--- src/rtl/sfs_pkg.sv ---
// Shared types and helpers for the systolic feed scheduler.
//   sfs_state_e : scheduler FSM encoding (IDLE, LOAD, DRAIN, DONE)
//   sfs_cnt_w() : counter width derived from ROWS and KLEN
package sfs_pkg;

  typedef enum logic [1:0] {
    S_IDLE  = 2'd0,
    S_LOAD  = 2'd1,
    S_DRAIN = 2'd2,
    S_DONE  = 2'd3
  } sfs_state_e;

  // Enough bits to hold KLEN+ROWS-1, plus one guard bit (32/32 gives 7).
  function automatic int sfs_cnt_w(input int rows, input int klen);
    return $clog2(klen + rows) + 1;
  endfunction

endpackage

--- src/rtl/sfs_row_window.sv ---
// Pop window for a single row FIFO.
// Row r is popped on drain steps r .. r+KLEN-1, which staggers the rows
// into a diagonal wavefront at the PE array edge.
// Ports:
//   d_i    : current drain step count
//   row_i  : row index of this window
//   step_i : drain advances this cycle (not stalled)
//   pop_o  : pop enable for this row
module sfs_row_window
  import sfs_pkg::*;
#(
  parameter int CNT_W     = 7,
  parameter int ROWS_LOG2 = 5,
  parameter int KLEN      = 32
) (
  input  logic [CNT_W-1:0]     d_i,
  input  logic [ROWS_LOG2-1:0] row_i,
  input  logic                 step_i,
  output logic                 pop_o
);

  logic [CNT_W-1:0] lo;
  logic [CNT_W-1:0] hi;

  // Zero-extend the row index so both bounds compare unsigned at CNT_W bits.
  assign lo    = CNT_W'(row_i);
  assign hi    = lo + CNT_W'(KLEN);
  assign pop_o = step_i & (d_i >= lo) & (d_i < hi);

endmodule

--- src/rtl/systolic_feed_scheduler.sv ---
// Control sequencer for the per-row operand FIFOs feeding the systolic array.
// LOAD pushes one column beat into every row FIFO per accepted host beat;
// DRAIN pops the rows with an i-cycle diagonal skew. Data buses are external.
// Ports:
//   CLK, RSTn            : clock, asynchronous active-low reset
//   START                : tile start pulse, honoured only in IDLE
//   LD_VALID / LD_READY  : host beat handshake (push on both high)
//   PE_STALL             : array back-pressure, freezes the drain
//   FIFO_FULL/FIFO_EMPTY : per-row FIFO status
//   PUSH_EN / POP_EN     : per-row FIFO enables (POP_EN doubles as row valid)
//   BUSY, DONE           : not idle / one-cycle tile-complete pulse
//   UNDERFLOW            : sticky, a pop hit an empty FIFO
module systolic_feed_scheduler
  import sfs_pkg::*;
#(
  parameter int ROWS      = 32,
  parameter int ROWS_LOG2 = 5,
  parameter int KLEN      = 32,
  parameter int CNT_W     = sfs_cnt_w(ROWS, KLEN)
) (
  input  logic            CLK,
  input  logic            RSTn,
  input  logic            START,
  input  logic            LD_VALID,
  output logic            LD_READY,
  input  logic            PE_STALL,
  input  logic [ROWS-1:0] FIFO_FULL,
  input  logic [ROWS-1:0] FIFO_EMPTY,
  output logic [ROWS-1:0] PUSH_EN,
  output logic [ROWS-1:0] POP_EN,
  output logic            BUSY,
  output logic            DONE,
  output logic            UNDERFLOW
);

  localparam logic [CNT_W-1:0] ONE     = CNT_W'(1);
  localparam logic [CNT_W-1:0] KLEN_M1 = CNT_W'(KLEN - 1);
  localparam logic [CNT_W-1:0] D_LAST  = CNT_W'(KLEN + ROWS - 2);

  sfs_state_e       state_q, state_d;
  logic [CNT_W-1:0] load_cnt_q, load_cnt_d;
  logic [CNT_W-1:0] drain_cnt_q, drain_cnt_d;
  logic             underflow_q, underflow_d;
  logic             step;

  // Enables are decoded from the state register so an asynchronous reset
  // drops them in the same cycle.
  assign LD_READY  = (state_q == S_LOAD) & ~|FIFO_FULL;
  assign PUSH_EN   = {ROWS{LD_VALID & LD_READY}};
  assign step      = (state_q == S_DRAIN) & ~PE_STALL;
  assign BUSY      = (state_q != S_IDLE);
  assign DONE      = (state_q == S_DONE);
  assign UNDERFLOW = underflow_q;

  for (genvar r = 0; r < ROWS; r++) begin : g_row
    sfs_row_window #(
      .CNT_W     (CNT_W),
      .ROWS_LOG2 (ROWS_LOG2),
      .KLEN      (KLEN)
    ) u_win (
      .d_i    (drain_cnt_q),
      .row_i  (ROWS_LOG2'(r)),
      .step_i (step),
      .pop_o  (POP_EN[r])
    );
  end

  always_ff @(posedge CLK or negedge RSTn) begin
    if (!RSTn) begin
      state_q     <= S_IDLE;
      load_cnt_q  <= '0;
      drain_cnt_q <= '0;
      underflow_q <= 1'b0;
    end else begin
      state_q     <= state_d;
      load_cnt_q  <= load_cnt_d;
      drain_cnt_q <= drain_cnt_d;
      underflow_q <= underflow_d;
    end
  end

  always_comb begin
    state_d     = state_q;
    load_cnt_d  = load_cnt_q;
    drain_cnt_d = drain_cnt_q;
    // The offending pop is still issued; only the flag records it.
    underflow_d = underflow_q | |(POP_EN & FIFO_EMPTY);
    case (state_q)
      S_IDLE: begin
        if (START) begin
          state_d     = S_LOAD;
          load_cnt_d  = '0;
          drain_cnt_d = '0;
          underflow_d = 1'b0;
        end
      end
      S_LOAD: begin
        if (LD_VALID && LD_READY) begin
          load_cnt_d = load_cnt_q + ONE;
          if (load_cnt_q == KLEN_M1) state_d = S_DRAIN;
        end
      end
      S_DRAIN: begin
        if (step) begin
          drain_cnt_d = drain_cnt_q + ONE;
          if (drain_cnt_q == D_LAST) state_d = S_DONE;
        end
      end
      S_DONE:  state_d = S_IDLE;
      default: state_d = S_IDLE;
    endcase
  end

endmodule

--- config.mk ---
export PLATFORM = asap7
export DESIGN_NAME = systolic_feed_scheduler
export DESIGN_NICKNAME = d
export VERILOG_FILES = /design/src/rtl/sfs_pkg.sv /design/src/rtl/sfs_row_window.sv /design/src/rtl/systolic_feed_scheduler.sv
export SDC_FILE = /design/constraint.sdc
export NUM_CORES = 1
export LEC_CHECK = 0
export ABC_AREA = 1
export BUFFER_PORTS_ARGS = -buffer_cell BUFx2_ASAP7_75t_R
export CELL_PAD_IN_SITES_DETAIL_PLACEMENT = 0
export CELL_PAD_IN_SITES_GLOBAL_PLACEMENT = 1
export CORE_ASPECT_RATIO = 1.25
export CORE_MARGIN = 2
export CORE_UTILIZATION = 41
export CORNER = BC
export DETAILED_ROUTE_END_ITERATION = 6
export PLACE_DENSITY_LB_ADDON = 0.1
export REMOVE_ABC_BUFFERS = 1
export SLEW_MARGIN = 10
export SYNTH_ARGS = -nofsm -noshare
export SYNTH_HDL_FRONTEND = slang
export SYNTH_SLANG_ARGS = --single-unit
--- constraint.sdc ---
# times in ps, capacitances in fF
create_clock -name CLK -period 479 [get_ports CLK]
set_clock_uncertainty 5 [all_clocks]
set_input_delay 23.95 -clock CLK [delete_from_list [all_inputs] [get_ports CLK]]
set_output_delay 23.95 -clock CLK [all_outputs]
set_load 1 [all_outputs]
* After elaboration in Yosys (flattened, before gate mapping)
Index checks and enable logic that the tools add are counted.
** Operators by class
- Bitwise logic cells :: 70
- Equal/unequal tests :: 10
- Muxes and demuxes :: 13
- Magnitude comparators :: 64
- $add $sub $neg :: 2
- Reduce and logical (&&, ||, !) cells :: 11
** Operators with widths (number)
- $lt 7x6->1 const B :: 32
- $ge 7x5->1 const B :: 16
- $and 1x1->1 :: 67
- $reduce_or 32->1 :: 2
- $ge 7x4->1 const B :: 8
- $and 32x32->32 :: 1
- $ge 7x3->1 const B :: 4
- $pmux 7 s2 :: 2
- $mux 7 :: 3
- $add 7x1->7 const B :: 2
- $ge 7x1->1 const B :: 2
- $ge 7x2->1 const B :: 2
- $mux 2 :: 5
- $ne 2x1->1 const B :: 4
- $pmux 2 s4 :: 1
- $eq 7x5->1 const B :: 1
- $eq 7x6->1 const B :: 1
- $reduce_and 3->1 :: 2
- $reduce_bool 2->1 :: 3
- $reduce_and 5->1 :: 1
- $eq 2x2->1 const B :: 2
- $eq 2x1->1 const B :: 1
- $logic_not 2->1 :: 1
- $mux 1 :: 2
- 5 further kinds :: 5
** Storage, ports and cells
- Bits of input ports :: 69
- Word-level logic and storage cells :: 174
- Bits in registers :: 17
- Output and inout port bits :: 68

* Depth between registers and ports, before layout
Gate-level depths: netlist of the first run.
- Word-level depth :: 9
- Depth in mapped cells :: 12

* Modules after synthesis
A second synthesis of the first run with hierarchy kept.
** Second synthesis, totals
- Cells, all modules :: 1459
- Area total of the unflattened synthesis :: 132.795 um2
** By module, submodules not included
- sfs_row_window :: times used 32, area an instance 3.368 um2, cells each 39
- systolic_feed_scheduler :: times used 1, area an instance 25.019 um2, cells each 211

* Least setup slack after synthesis of the first run
No wires, ideal clock.
- Path kind :: register to register
- Start :: register state_q[1]
- End :: register load_cnt_q[0]
- Path slack :: 218.6 ps
- Stages on the path, launching flop included :: 10
- Setup time :: 15.2 ps
- Data arrival time :: 240.2 ps
- Cell sequence :: DFFASRHQNx1 INVx5 NOR2x2 INVx4 NOR2x2 NAND3x2 NOR3x2 OAI21x1 NOR2x1 AOI21x1
** On the way
- Cells in the longest elaborated chain, start to end :: 5
- Elaborated cells between the ends (all ways) :: 9
- Those cells by class :: eq/ne: 3; mux: 1; bitwise: 1; reduce/logical: 4
** RTL lines
- start: declaration :: RTL line systolic_feed_scheduler.sv:40 : sfs_state_e state_q, state_d;
- start signal: assignment :: RTL line systolic_feed_scheduler.sv:75 : state_q <= state_d;
- $eq 2x1->1 :: RTL line systolic_feed_scheduler.sv:48, systolic_feed_scheduler.sv:88
- $and 1x1->1 :: RTL line systolic_feed_scheduler.sv:48 : assign LD_READY = (state_q == S_LOAD) & ~|FIFO_FULL;
- $logic_and 1x1->1 :: RTL line systolic_feed_scheduler.sv:98 : if (LD_VALID && LD_READY) begin
- $ne 2x1->1 (no line)
- $reduce_and 3->1 (no line)
- end signal: assignment :: RTL line systolic_feed_scheduler.sv:76 : load_cnt_q <= load_cnt_d;
- end: declaration :: RTL line systolic_feed_scheduler.sv:41 : logic [CNT_W-1:0] load_cnt_q, load_cnt_d;
Several ways; a longest one is shown, not always the timed one.
A chain may end at the register's enable or synchronous reset.

* Worst setup path in the final report of the first run
- Start :: register state_q[1]
- End :: output POP_EN[1]
** On the way
- Cells in the longest elaborated chain, start to end :: 4
** RTL lines
- $eq 2x2->1 :: RTL line systolic_feed_scheduler.sv:50 : assign step = (state_q == S_DRAIN) & ~PE_STALL;
- $and 1x1->1 :: RTL line systolic_feed_scheduler.sv:50
- $and 1x1->1 (2 in series) :: RTL line sfs_row_window.sv:28 : assign pop_o = step_i & (d_i >= lo) & (d_i < hi);
- end: declaration :: RTL line systolic_feed_scheduler.sv:30 : output logic [ROWS-1:0] POP_EN,
No other way between the ends.

==> impl_metrics.json, run 1 <==
{
  "layout.nets": 596,
  "holdWs_ps": 5.626,
  "core-area_um2": 111.0,
  "hold_viol_final": 0,
  "ant_nets": 0,
  "ioPinCount": 137,
  "maxSlewViolCount": 0,
  "wl_m4_um": 150,
  "tightest_slew_ps": 134.6,
  "p_leak_nw": 32.49,
  "io_buffer_count": 136,
  "synth_top_cell_by_area": "DFFASRHQNx1",
  "cts_made_buffers": 3,
  "first_pass_iters": 2,
  "drt-initial-drc-count": 51,
  "cpMostUsedCell": "NOR2x1",
  "place_hpwl_um": 1099,
  "clock_latency_ps": 39,
  "finalPower_mw": 0.3078,
  "swShare": 0.5898,
  "cp-end-kind": "output pin",
  "ys_top_cells_by_area": "DFFASRHQNx1 (14%), NAND2x1 (11%), NOR2x1 (10%)",
  "wirelength_m2_um": 371,
  "r2r-start": "state_q[1]$_DFFE_PN0P_",
  "instances_no_fill": 612,
  "cts-resized-gates": 0,
  "max_cap_violations": 0,
  "setup_viol": 0,
  "slew_headroom": 0.5794,
  "dpl.cell_count": 606,
  "place_area_um2": 54.69,
  "chipWidth_um": 13.62,
  "clock_path_buffers": 2,
  "wl_m3_um": 597,
  "place.gp.congestion": 0.5725,
  "die_h_um": 16.02,
  "yosys_warnings": 1,
  "grt_pass1_vias": 3774,
  "utilization": 0.4977,
  "cts_setup_buffers": 0,
  "period_needed_ps": 343.1,
  "cp.required_ps": 450,
  "r2r_setup_slack_ps": 147,
  "viasPerCell": 5.902,
  "dr_total_vias": 3612,
  "tns_ps": 0,
  "critPathMaxStageDelay_ps": 97,
  "p_seq_frac": 0.232,
  "critPathSlowestCell": "DFFASRHQNx1",
  "ys_seq_elements": 17,
  "cts.clk_slew.worst_paths_ps": 17,
  "tritoncts": "built",
  "wl_per_cell_um": 1.972,
  "pwr-share-comb": 0.655,
  "die-area_um2": 218.2,
  "grt_pass1_wl_um": 1882,
  "r2r-end": "load_cnt_q[0]$_DFFE_PN0P_",
  "cts_sinks": 17,
  "fillers": 681,
  "path_class": "flop to output pin",
  "crit_arrival_ps": 314,
  "dp_slack_ps": 149.9,
  "grt_overflow_total": 0,
  "multiInputGateArea_um2": 32.32,
  "drive_gt1_frac": 0.3973,
  "powerDensity_nw_per_um2": 5572,
  "syn_area_um2": 47.40,
  "worst_ir_drop_vdd_mv": 2.279,
  "worst_slack_ps": 135.9,
  "area_growth_pct": 16.52,
  "synth.avg_cell_area_um2": 0.1072,
  "stdcell_area_um2": 55.23,
  "status": "finished clean",
  "grt_max_degree": 35,
  "critPathMaxFanout": 12,
  "drt_wl_total_um": 1207,
  "drc": 0,
  "start_util": 0.4272,
  "switchingPower_mw": 0.1815,
  "rsz0062_at_grt": "no",
  "grtUsageTotal": 0.06648,
  "synth_cells": 442,
  "critical-path-top-delay-family": "simple AND/OR/NAND/NOR gates",
  "r2r_cells": 9,
  "clock-root-buffer": "BUFx4",
  "antenna_cells": 0,
  "cts.hold.buffers_added": 2,
  "min-delay-path-class": "input port to async pin",
  "crit_chain": "NOR2x2, NAND3x2, NOR2x1, INVx1, NOR2x1, BUFx2",
  "pwr-share-clk": 0.114,
  "fmax_mhz": 2915,
  "cp_num_buf_inv": 2,
  "num_rows": 43,
  "seqCellArea_um2": 6.444,
  "synth_top_area_share": 0.1360,
  "period_share": 0.7163,
  "ys_types": 31,
  "startpoint_type": "flop",
  "htree_levels": 1,
  "internal_power_mw": 0.1262,
  "yosysSeqAreaShare": 0.1360
}
cells in the mapped netlist, drive strengths merged:
cell	count
INV	58
OR4	12
AO32	2
AO21	13
OA21	6
TIEHI	1
AND2	24
BUF	74
DFFASRHQN	17
AND3	9
NOR3	8
AOI21	16
NAND2	67
OAI21	27
OA211	2
NOR2	69
NAND3	33
AOI22	1
XOR2	3
state kept, by name (all words and copies together), names as in the netlist:
| signal | flops |
|---|---|
| UNDERFLOW | 1 |
| drain_cnt_q | 7 |
| state_q | 2 |
| load_cnt_q | 7 |
worst min-delay path, stage by stage:
cell and delay [ps]:
BUFx2 10, BUFx2 11, BUFx2 28
power by group through the flow:
| stage | combinational, mW | clock, mW | sequential (mW) |
|---|---|---|---|
| global route | 0.212 | 0.0375 | 0.0723 |
| CTS | 0.204 | 0.0362 | 0.0714 |
| finish | 0.201 | 0.0350 | 0.0713 |
| global placement | 0.202 | 0 | 0.0723 |
| floorplan | 0.162 | 0 | 0.0694 |
| detailed placement | 0.203 | 0 | 0.0723 |
cell families (layout without fill, tap and decap cells):
logic type,count (synthesis),after routing,synth area share
buffers and inverters,132,200,0.1812
AND/OR/NAND/NOR,222,222,0.5161
other,1,17,0.0009228
XOR/XNOR,3,3,0.01015
flip-flops,17,17,0.1360
AO/OA/AOI/OAI,67,67,0.1556
cells in the final DEF, fill, tap and decap left out, drive strengths merged:
cell type	instances
BUF	141
NOR2	69
NAND2	67
INV	59
NAND3	33
OAI21	27
AND2	24
DFFASRHQN	17
TIEHI	17
AOI21	16
AO21	13
OR4	12
AND3	9
NOR3	8
OA21	6
XOR2	3
AO32	2
OA211	2
AOI22	1
metal layers:
layer	track usage	vias to the layer above
M1	-	1486
M2	0.1133	1845
M3	0.1432	206
M4	0.03999	73
M5	0.02621	2
M6	0	0
M7	0	-
worst max path at each step:
stage / startpoint / endpoint / slack (ps) / cells past startpoint
after floorplan: state_q[1]$_DFFE_PN0P_ / load_cnt_q[0]$_DFFE_PN0P_ / 152 / 9
after global placement: state_q[1]$_DFFE_PN0P_ / load_cnt_q[0]$_DFFE_PN0P_ / 154 / 9
after detailed placement: state_q[1]$_DFFE_PN0P_ / load_cnt_q[0]$_DFFE_PN0P_ / 150 / 9
after CTS: state_q[1]$_DFFE_PN0P_ / POP_EN[1] / 136 / 6
after global routing: state_q[1]$_DFFE_PN0P_ / POP_EN[1] / 126 / 6
final: state_q[1]$_DFFE_PN0P_ / POP_EN[1] / 136 / 6
area by class of cell:
class / count / area share
tie cells: 17 / 0.01346
flip-flops and latches: 17 / 0.1167
clock inverters: 1 / 0.001584
well taps: 86 / 0.04541
clock buffers: 3 / 0.005544
inverters: 58 / 0.04989
repair buffers: 138 / 0.1822
multi-input cells: 292 / 0.5853
Power figures use the tool's default switching activity.
==> inputs of run 2 (changes only) <==
--- a/config.mk
+++ b/config.mk
@@ -11,7 +11,7 @@
 export CELL_PAD_IN_SITES_GLOBAL_PLACEMENT = 1
 export CORE_ASPECT_RATIO = 1.25
 export CORE_MARGIN = 2
-export CORE_UTILIZATION = 41
+export CORE_UTILIZATION = 34
 export CORNER = BC
 export DETAILED_ROUTE_END_ITERATION = 6
 export PLACE_DENSITY_LB_ADDON = 0.1
==> constraint.sdc (replaced) <==
# times in ps, capacitances in fF
create_clock -name CLK -period 300 [get_ports CLK]
set_clock_uncertainty 5 [all_clocks]
set_input_delay 15 -clock CLK [delete_from_list [all_inputs] [get_ports CLK]]
set_output_delay 15 -clock CLK [all_outputs]
set_load 1 [all_outputs]
==> run 2 against run 1 <==
Effect of this change: non-clock buffer count grew 13; wire length rose by 7.5%; critical path depth rose by 1; total power rose by 71%; setup slack lost 120 ps; final area rose by 2.8%; register-to-register slack worse by 110 ps; first-iteration DRC count fell by 9.8%; sequential share of layout area shrank 0.32 points; utilization is 7.9 points lower; combinational power is 77% higher; final cell count is 3.8% higher; largest power group unchanged.
==> impl_metrics.json, run 2 (synthesis gave the netlist of run 1 again) <==
{
  "grt_overflow_total": 0,
  "grt_max_degree": 29,
  "hold_viol_final": 0,
  "htree_levels": 1,
  "tightest_slew_ps": 82.05,
  "period_needed_ps": 283.5,
  "critPathMaxFanout": 28,
  "drt-initial-drc-count": 46,
  "min-delay-path-class": "input port to flop",
  "final_cell_mix": "BUFx2 (139), NAND2x1 (61), NOR2x1 (56)",
  "clock_path_buffers": 2,
  "grt_pass1_wl_um": 1983,
  "grtUsageTotal": 0.06157,
  "area_growth_pct": 19.81,
  "num_rows": 48,
  "cpMostUsedCell": "NOR2x2",
  "final_common_cell": "BUFx2",
  "layout.nets": 609,
  "cp.required_ps": 280,
  "cts_made_buffers": 3,
  "ioPinCount": 137,
  "wl_per_cell_um": 2.043,
  "crit_arrival_ps": 263,
  "tritoncts": "built",
  "startpoint_type": "flop",
  "place_hpwl_um": 1164,
  "core-area_um2": 135.8,
  "io_buffer_count": 136,
  "path_class": "flop to output pin",
  "worst_ir_drop_vdd_mv": 4.412,
  "status": "finished clean",
  "dp_slack_ps": 33.79,
  "max_cap_violations": 0,
  "crit_chain": "NOR2x2, INVx4, NOR2x2, NAND3x2, NOR3x2, BUFx3, BUFx2",
  "cts-resized-gates": 0,
  "p_leak_nw": 34.02,
  "setup_viol": 0,
  "fillers": 773,
  "stdcell_area_um2": 56.79,
  "worst_slack_ps": 16.54,
  "drt_wl_total_um": 1297,
  "maxSlewViolCount": 0,
  "cts.clk_slew.worst_paths_ps": 16,
  "cts_sinks": 17,
  "slew_headroom": 0.7436,
  "antenna_cells": 0,
  "start_util": 0.3491,
  "critPathMaxStageDelay_ps": 69,
  "critPathSlowestCell": "DFFASRHQNx1",
  "clock-root-buffer": "BUFx4",
  "tns_ps": 0,
  "die-area_um2": 250.4,
  "place_area_um2": 55.94,
  "rsz0062_at_grt": "no",
  "die_h_um": 17.20,
  "viasPerCell": 5.740,
  "first_pass_iters": 4,
  "ant_nets": 0,
  "powerDensity_nw_per_um2": 9267,
  "clock_latency_ps": 39,
  "grt_pass1_vias": 3686,
  "cp-end-kind": "output pin",
  "chipWidth_um": 14.56,
  "drive_gt1_frac": 0.4119,
  "reg_top3": "drain_cnt_q x7, load_cnt_q x7, state_q x2",
  "period_share": 0.9449,
  "fmax_mhz": 3528,
  "dr_total_vias": 3645,
  "drc": 0,
  "place.gp.congestion": 0.5472
}
==> run 2: cell count changes in the layout (fill, tap and decap cells not counted), sizes merged <==
cell  previous run  this run
BUF            141       155
INV             59        58
==> run 2: final timing paths <==
path	startpoint	endpoint	slack, ps	cells after the start
max	state_q[0]$_DFFE_PN0P_	PUSH_EN[15]	17	7
min	START	UNDERFLOW$_DFF_PN0_	1	3
max reg2reg	drain_cnt_q[2]$_DFFE_PN0P_	UNDERFLOW$_DFF_PN0_	33	10
min reg2reg	load_cnt_q[2]$_DFFE_PN0P_	load_cnt_q[2]$_DFFE_PN0P_	47	3
max in group asynchronous	RSTn	drain_cnt_q[5]$_DFFE_PN0P_	266	4
min in group asynchronous	RSTn	drain_cnt_q[4]$_DFFE_PN0P_	10	4
==> run 2: critical path: cells and delay by family, from the launching register on <==
family                 cells  cell delay (ps)
flip-flops                 1               69
AND/OR/NAND/NOR            4               79
buffers and inverters      3               71
==> run 2: power breakdown <==
group	switching (mW)	internal, mW
sequential	0.0234	0.0718
clock	0.0294	0.0464
combinational	0.241	0.114
==> run 2: per-layer routing <==
layer,vias to the layer above,wire (um),global-route usage
M1,1512,-,-
M2,1874,420,0.1059
M3,193,637,0.1309
M4,66,171,0.04298
M5,0,68,0.01939
M6,0,0,0
M7,-,0,0
==> run 2: area by class of cell <==
class,count,area (um^2),area share
inverters,58,2.756,0.04852
flip-flops and latches,17,6.444,0.1135
tie cells,17,0.7436,0.01309
well taps,96,2.799,0.04929
clock buffers,4,0.5395,0.009499
repair buffers,151,11.18,0.1969
multi-input cells,292,32.32,0.5692
==> run 2: per-stage QoR <==
| stage | power (mW) | utilization | cells | hold WS, ps |
|---|---|---|---|---|
| 2_1_floorplan | 0.3699 | - | 384 | -6.904 |
| 3_3_place_gp | 0.4512 | 0.4120 | 627 | 18.02 |
| 3_5_place_dp | 0.4529 | 0.4120 | 627 | 18.26 |
| 4_1_cts | 0.5294 | 0.4176 | 634 | 1.412 |
| 5_1_grt | 0.5502 | 0.4183 | 635 | 1.110 |
| 6_report | 0.5262 | 0.4183 | 635 | 1.150 |
==> run 2: timing repair <==
item,in CTS,in global routing
hold buffers,3,0
setup endpoints to repair,0,27
endpoints found under the hold margin,17,0
setup buffers,0,1
==> inputs of run 3 (changes only) <==
--- a/config.mk
+++ b/config.mk
@@ -5,13 +5,12 @@
 export SDC_FILE = /design/constraint.sdc
 export NUM_CORES = 1
 export LEC_CHECK = 0
-export ABC_AREA = 1
 export BUFFER_PORTS_ARGS = -buffer_cell BUFx2_ASAP7_75t_R
 export CELL_PAD_IN_SITES_DETAIL_PLACEMENT = 0
 export CELL_PAD_IN_SITES_GLOBAL_PLACEMENT = 1
 export CORE_ASPECT_RATIO = 1.25
 export CORE_MARGIN = 2
-export CORE_UTILIZATION = 34
+export CORE_UTILIZATION = 32
 export CORNER = BC
 export DETAILED_ROUTE_END_ITERATION = 6
 export PLACE_DENSITY_LB_ADDON = 0.1
==> run 3 against run 2 <==
Effect of this change: the run now ends with hold timing unresolved; synthesized cell count shrank 24%; sequential power shrank 23%; final area shrank 21%; sequential cell count is the same; final cell count shrank 20%; utilization shrank 1.2 points; wire length shrank 11%; total power shrank 48%; setup slack gained 22 ps; via count shrank 14%.
==> impl_metrics.json, run 3 <==
{
  "r2r_cells": 7,
  "dr_total_vias": 3147,
  "violations": "hold timing",
  "cts_sinks": 17,
  "cts-resized-gates": 0,
  "utilization": 0.4068,
  "drt_wl_total_um": 1159,
  "grtUsageTotal": 0.06362,
  "synthSimpleGateAreaFrac": 0.3236,
  "synth_comb_area_leader": "simple AND/OR/NAND/NOR gates",
  "ys_top_cells_by_area": "DFFASRHQNx1 (18%), BUFx2 (16%), XNOR2x2 (6.6%)",
  "maxSlewViolCount": 0,
  "place_hpwl_um": 987.6,
  "cp-end-kind": "flop",
  "path_depth": 7,
  "status": "finished with violations",
  "clock_path_buffers": 2,
  "critPathMaxFanout": 10,
  "finalPower_mw": 0.2718,
  "cts_made_buffers": 3,
  "hold_viol_final": 2,
  "ys_seq_elements": 17,
  "setup_viol": 0,
  "grt_pass1_wl_um": 1733,
  "chipWidth_um": 13.54,
  "synth.avg_cell_area_um2": 0.1087,
  "r2r-start": "drain_cnt_q[6]$_DFFE_PN0P_",
  "htree_levels": 1,
  "num_rows": 43,
  "reg_top3": "drain_cnt_q x7, load_cnt_q x7, state_q x2",
  "syn_area_um2": 36.41,
  "synth.most_common_cell": "BUFx2",
  "wl_m4_um": 196,
  "yosysSeqAreaShare": 0.1770,
  "layout.nets": 490,
  "ioPinCount": 137,
  "min-delay-path-class": "input port to async pin",
  "tns_ps": 0,
  "cts.clk_slew.worst_paths_ps": 17,
  "start_util": 0.3318,
  "holdWs_ps": -0.09367,
  "antenna_cells": 0,
  "synth-xor-area-share": 0.08370,
  "worst_ir_drop_vdd_mv": 1.716,
  "io_buffer_count": 136,
  "die-area_um2": 215.6,
  "first_pass_iters": 4,
  "grt_pass1_vias": 3077,
  "synth_top_cell_by_area": "DFFASRHQNx1",
  "clock_latency_ps": 40,
  "core-area_um2": 109.7,
  "dpl.cell_count": 499,
  "synth_top_flop_cell": "DFFASRHQNx1",
  "final_cell_mix": "BUFx2 (139), AND2x2 (27), AND3x1 (24)",
  "r2r-end": "UNDERFLOW$_DFF_PN0_",
  "clock-root-buffer": "BUFx4",
  "wl_m3_um": 494,
  "ant_nets": 0,
  "die_h_um": 15.93,
  "tightest_slew_ps": 80.11,
  "synth_compound_area_frac": 0.2022,
  "instances_no_fill": 506,
  "ys_top_cells_by_count": "BUFx2 (78), AND2x2 (27), AND3x1 (24), INVx1 (22), OR4x1 (18)",
  "drc": 0,
  "wirelength_m2_um": 423,
  "grt_overflow_total": 0,
  "period_share": 0.8723,
  "slew_headroom": 0.7497,
  "critPathSlowestCell": "DFFASRHQNx1",
  "drive_gt1_frac": 0.5500,
  "critical-path-top-delay-family": "compound AO/OA/AOI/OAI gates",
  "synth_top_area_share": 0.1770,
  "synth_cells": 335,
  "grt_max_degree": 36,
  "period_needed_ps": 261.7,
  "ys_types": 34,
  "final_common_cell": "BUFx2",
  "synth_fa_ha_area_frac": 0,
  "powerDensity_nw_per_um2": 6090,
  "rsz0062_at_grt": "no",
  "place.gp.congestion": 0.5614,
  "path_class": "flop to flop",
  "yosys_warnings": 1,
  "area_growth_pct": 22.59,
  "fmax_mhz": 3821,
  "cts_setup_buffers": 0,
  "tritoncts": "built",
  "critPathMaxStageDelay_ps": 71,
  "startpoint_type": "flop",
  "cts.hold.buffers_added": 3,
  "max_cap_violations": 0,
  "r2r_setup_slack_ps": 38,
  "crit_arrival_ps": 292,
  "p_leak_nw": 29.33,
  "drt-initial-drc-count": 75,
  "viasPerCell": 6.219,
  "cp.required_ps": 331,
  "top_layer": "M5",
  "cp_num_buf_inv": 0,
  "crit_chain": "AND3x1, OAI21x1, OA211x2, AO32x1, AO221x1, OR4x1, OA21x2",
  "wl_per_cell_um": 2.291,
  "synthArstFlopShare": 1.000
}
-- run 3: cell types whose count changed in the layout (fill, tap and decap cells not counted), sizes merged, moves of 14 or more --
cell and change:
NAND2 -58, AND3 +15, AOI21 -14, XNOR2 +15, OAI21 -16, INV -34
NAND3 -32, OR3 +14, NOR2 -60
-- run 3: logic make-up after synthesis --
group                     count (synthesis)
xor gates and xnor gates                 19
buffers and inverters                   110
DFF                                      17
AOI/OAI and AO/OA                        65
other                                     1
and+or+nand+nor                         123
-- run 3: worst max path at each step --
stage                          startpoint                  end  slack (ps)
2_1_floorplan  drain_cnt_q[5]$_DFFE_PN0P_  UNDERFLOW$_DFF_PN0_         -17
3_3_place_gp   drain_cnt_q[6]$_DFFE_PN0P_  UNDERFLOW$_DFF_PN0_          45
3_5_place_dp   drain_cnt_q[6]$_DFFE_PN0P_  UNDERFLOW$_DFF_PN0_          44
4_1_cts            state_q[1]$_DFFE_PN0P_          PUSH_EN[17]          40
5_1_grt            state_q[1]$_DFFE_PN0P_          PUSH_EN[17]          29
6_report       drain_cnt_q[6]$_DFFE_PN0P_  UNDERFLOW$_DFF_PN0_          38
-- run 3: cell type report --
| type | count | area, um^2 |
|---|---|---|
| tie | 17 | 0.7436 |
| timing repair buffer | 152 | 11.33 |
| tap | 86 | 2.508 |
| sequential | 17 | 6.444 |
| clock buffer | 3 | 0.3062 |
| multi-input combinational | 207 | 22.19 |
| clock inverter | 1 | 0.08748 |
| inverter | 23 | 1.021 |
| fill | 644 | 65.09 |
-- run 3: stage by stage --
step / hold WS, ps / instance area, um^2 / setup WS, ps
after floorplan: -6.904 / 30.40 / -17.25
after detailed placement: 19.83 / 44.02 / 43.77
after global placement: 19.62 / 44.02 / 45.46
after CTS: 0.1916 / 44.63 / 39.56
final: -0.09367 / 44.63 / 38.32
after global routing: 1.080 / 44.63 / 29.02
-- run 3: power by group --
part	switching, mW	internal (mW)	leakage [nW]
Sequential	0.00891	0.0640	1.74
Clock	0.0319	0.0261	0.294
Combinational	0.0731	0.0677	27.3
-- run 3: layer usage --
metal,global-route usage,vias to the layer above
M1,-,1256
M2,0.1225,1651
M3,0.1206,204
M4,0.05477,36
M5,0.01499,0
M6,0,0
M7,0,-
-- run 3: worst min-delay path, cell delays in order --
cell	delay (ps)
BUFx2	10
BUFx2	12
BUFx2	31
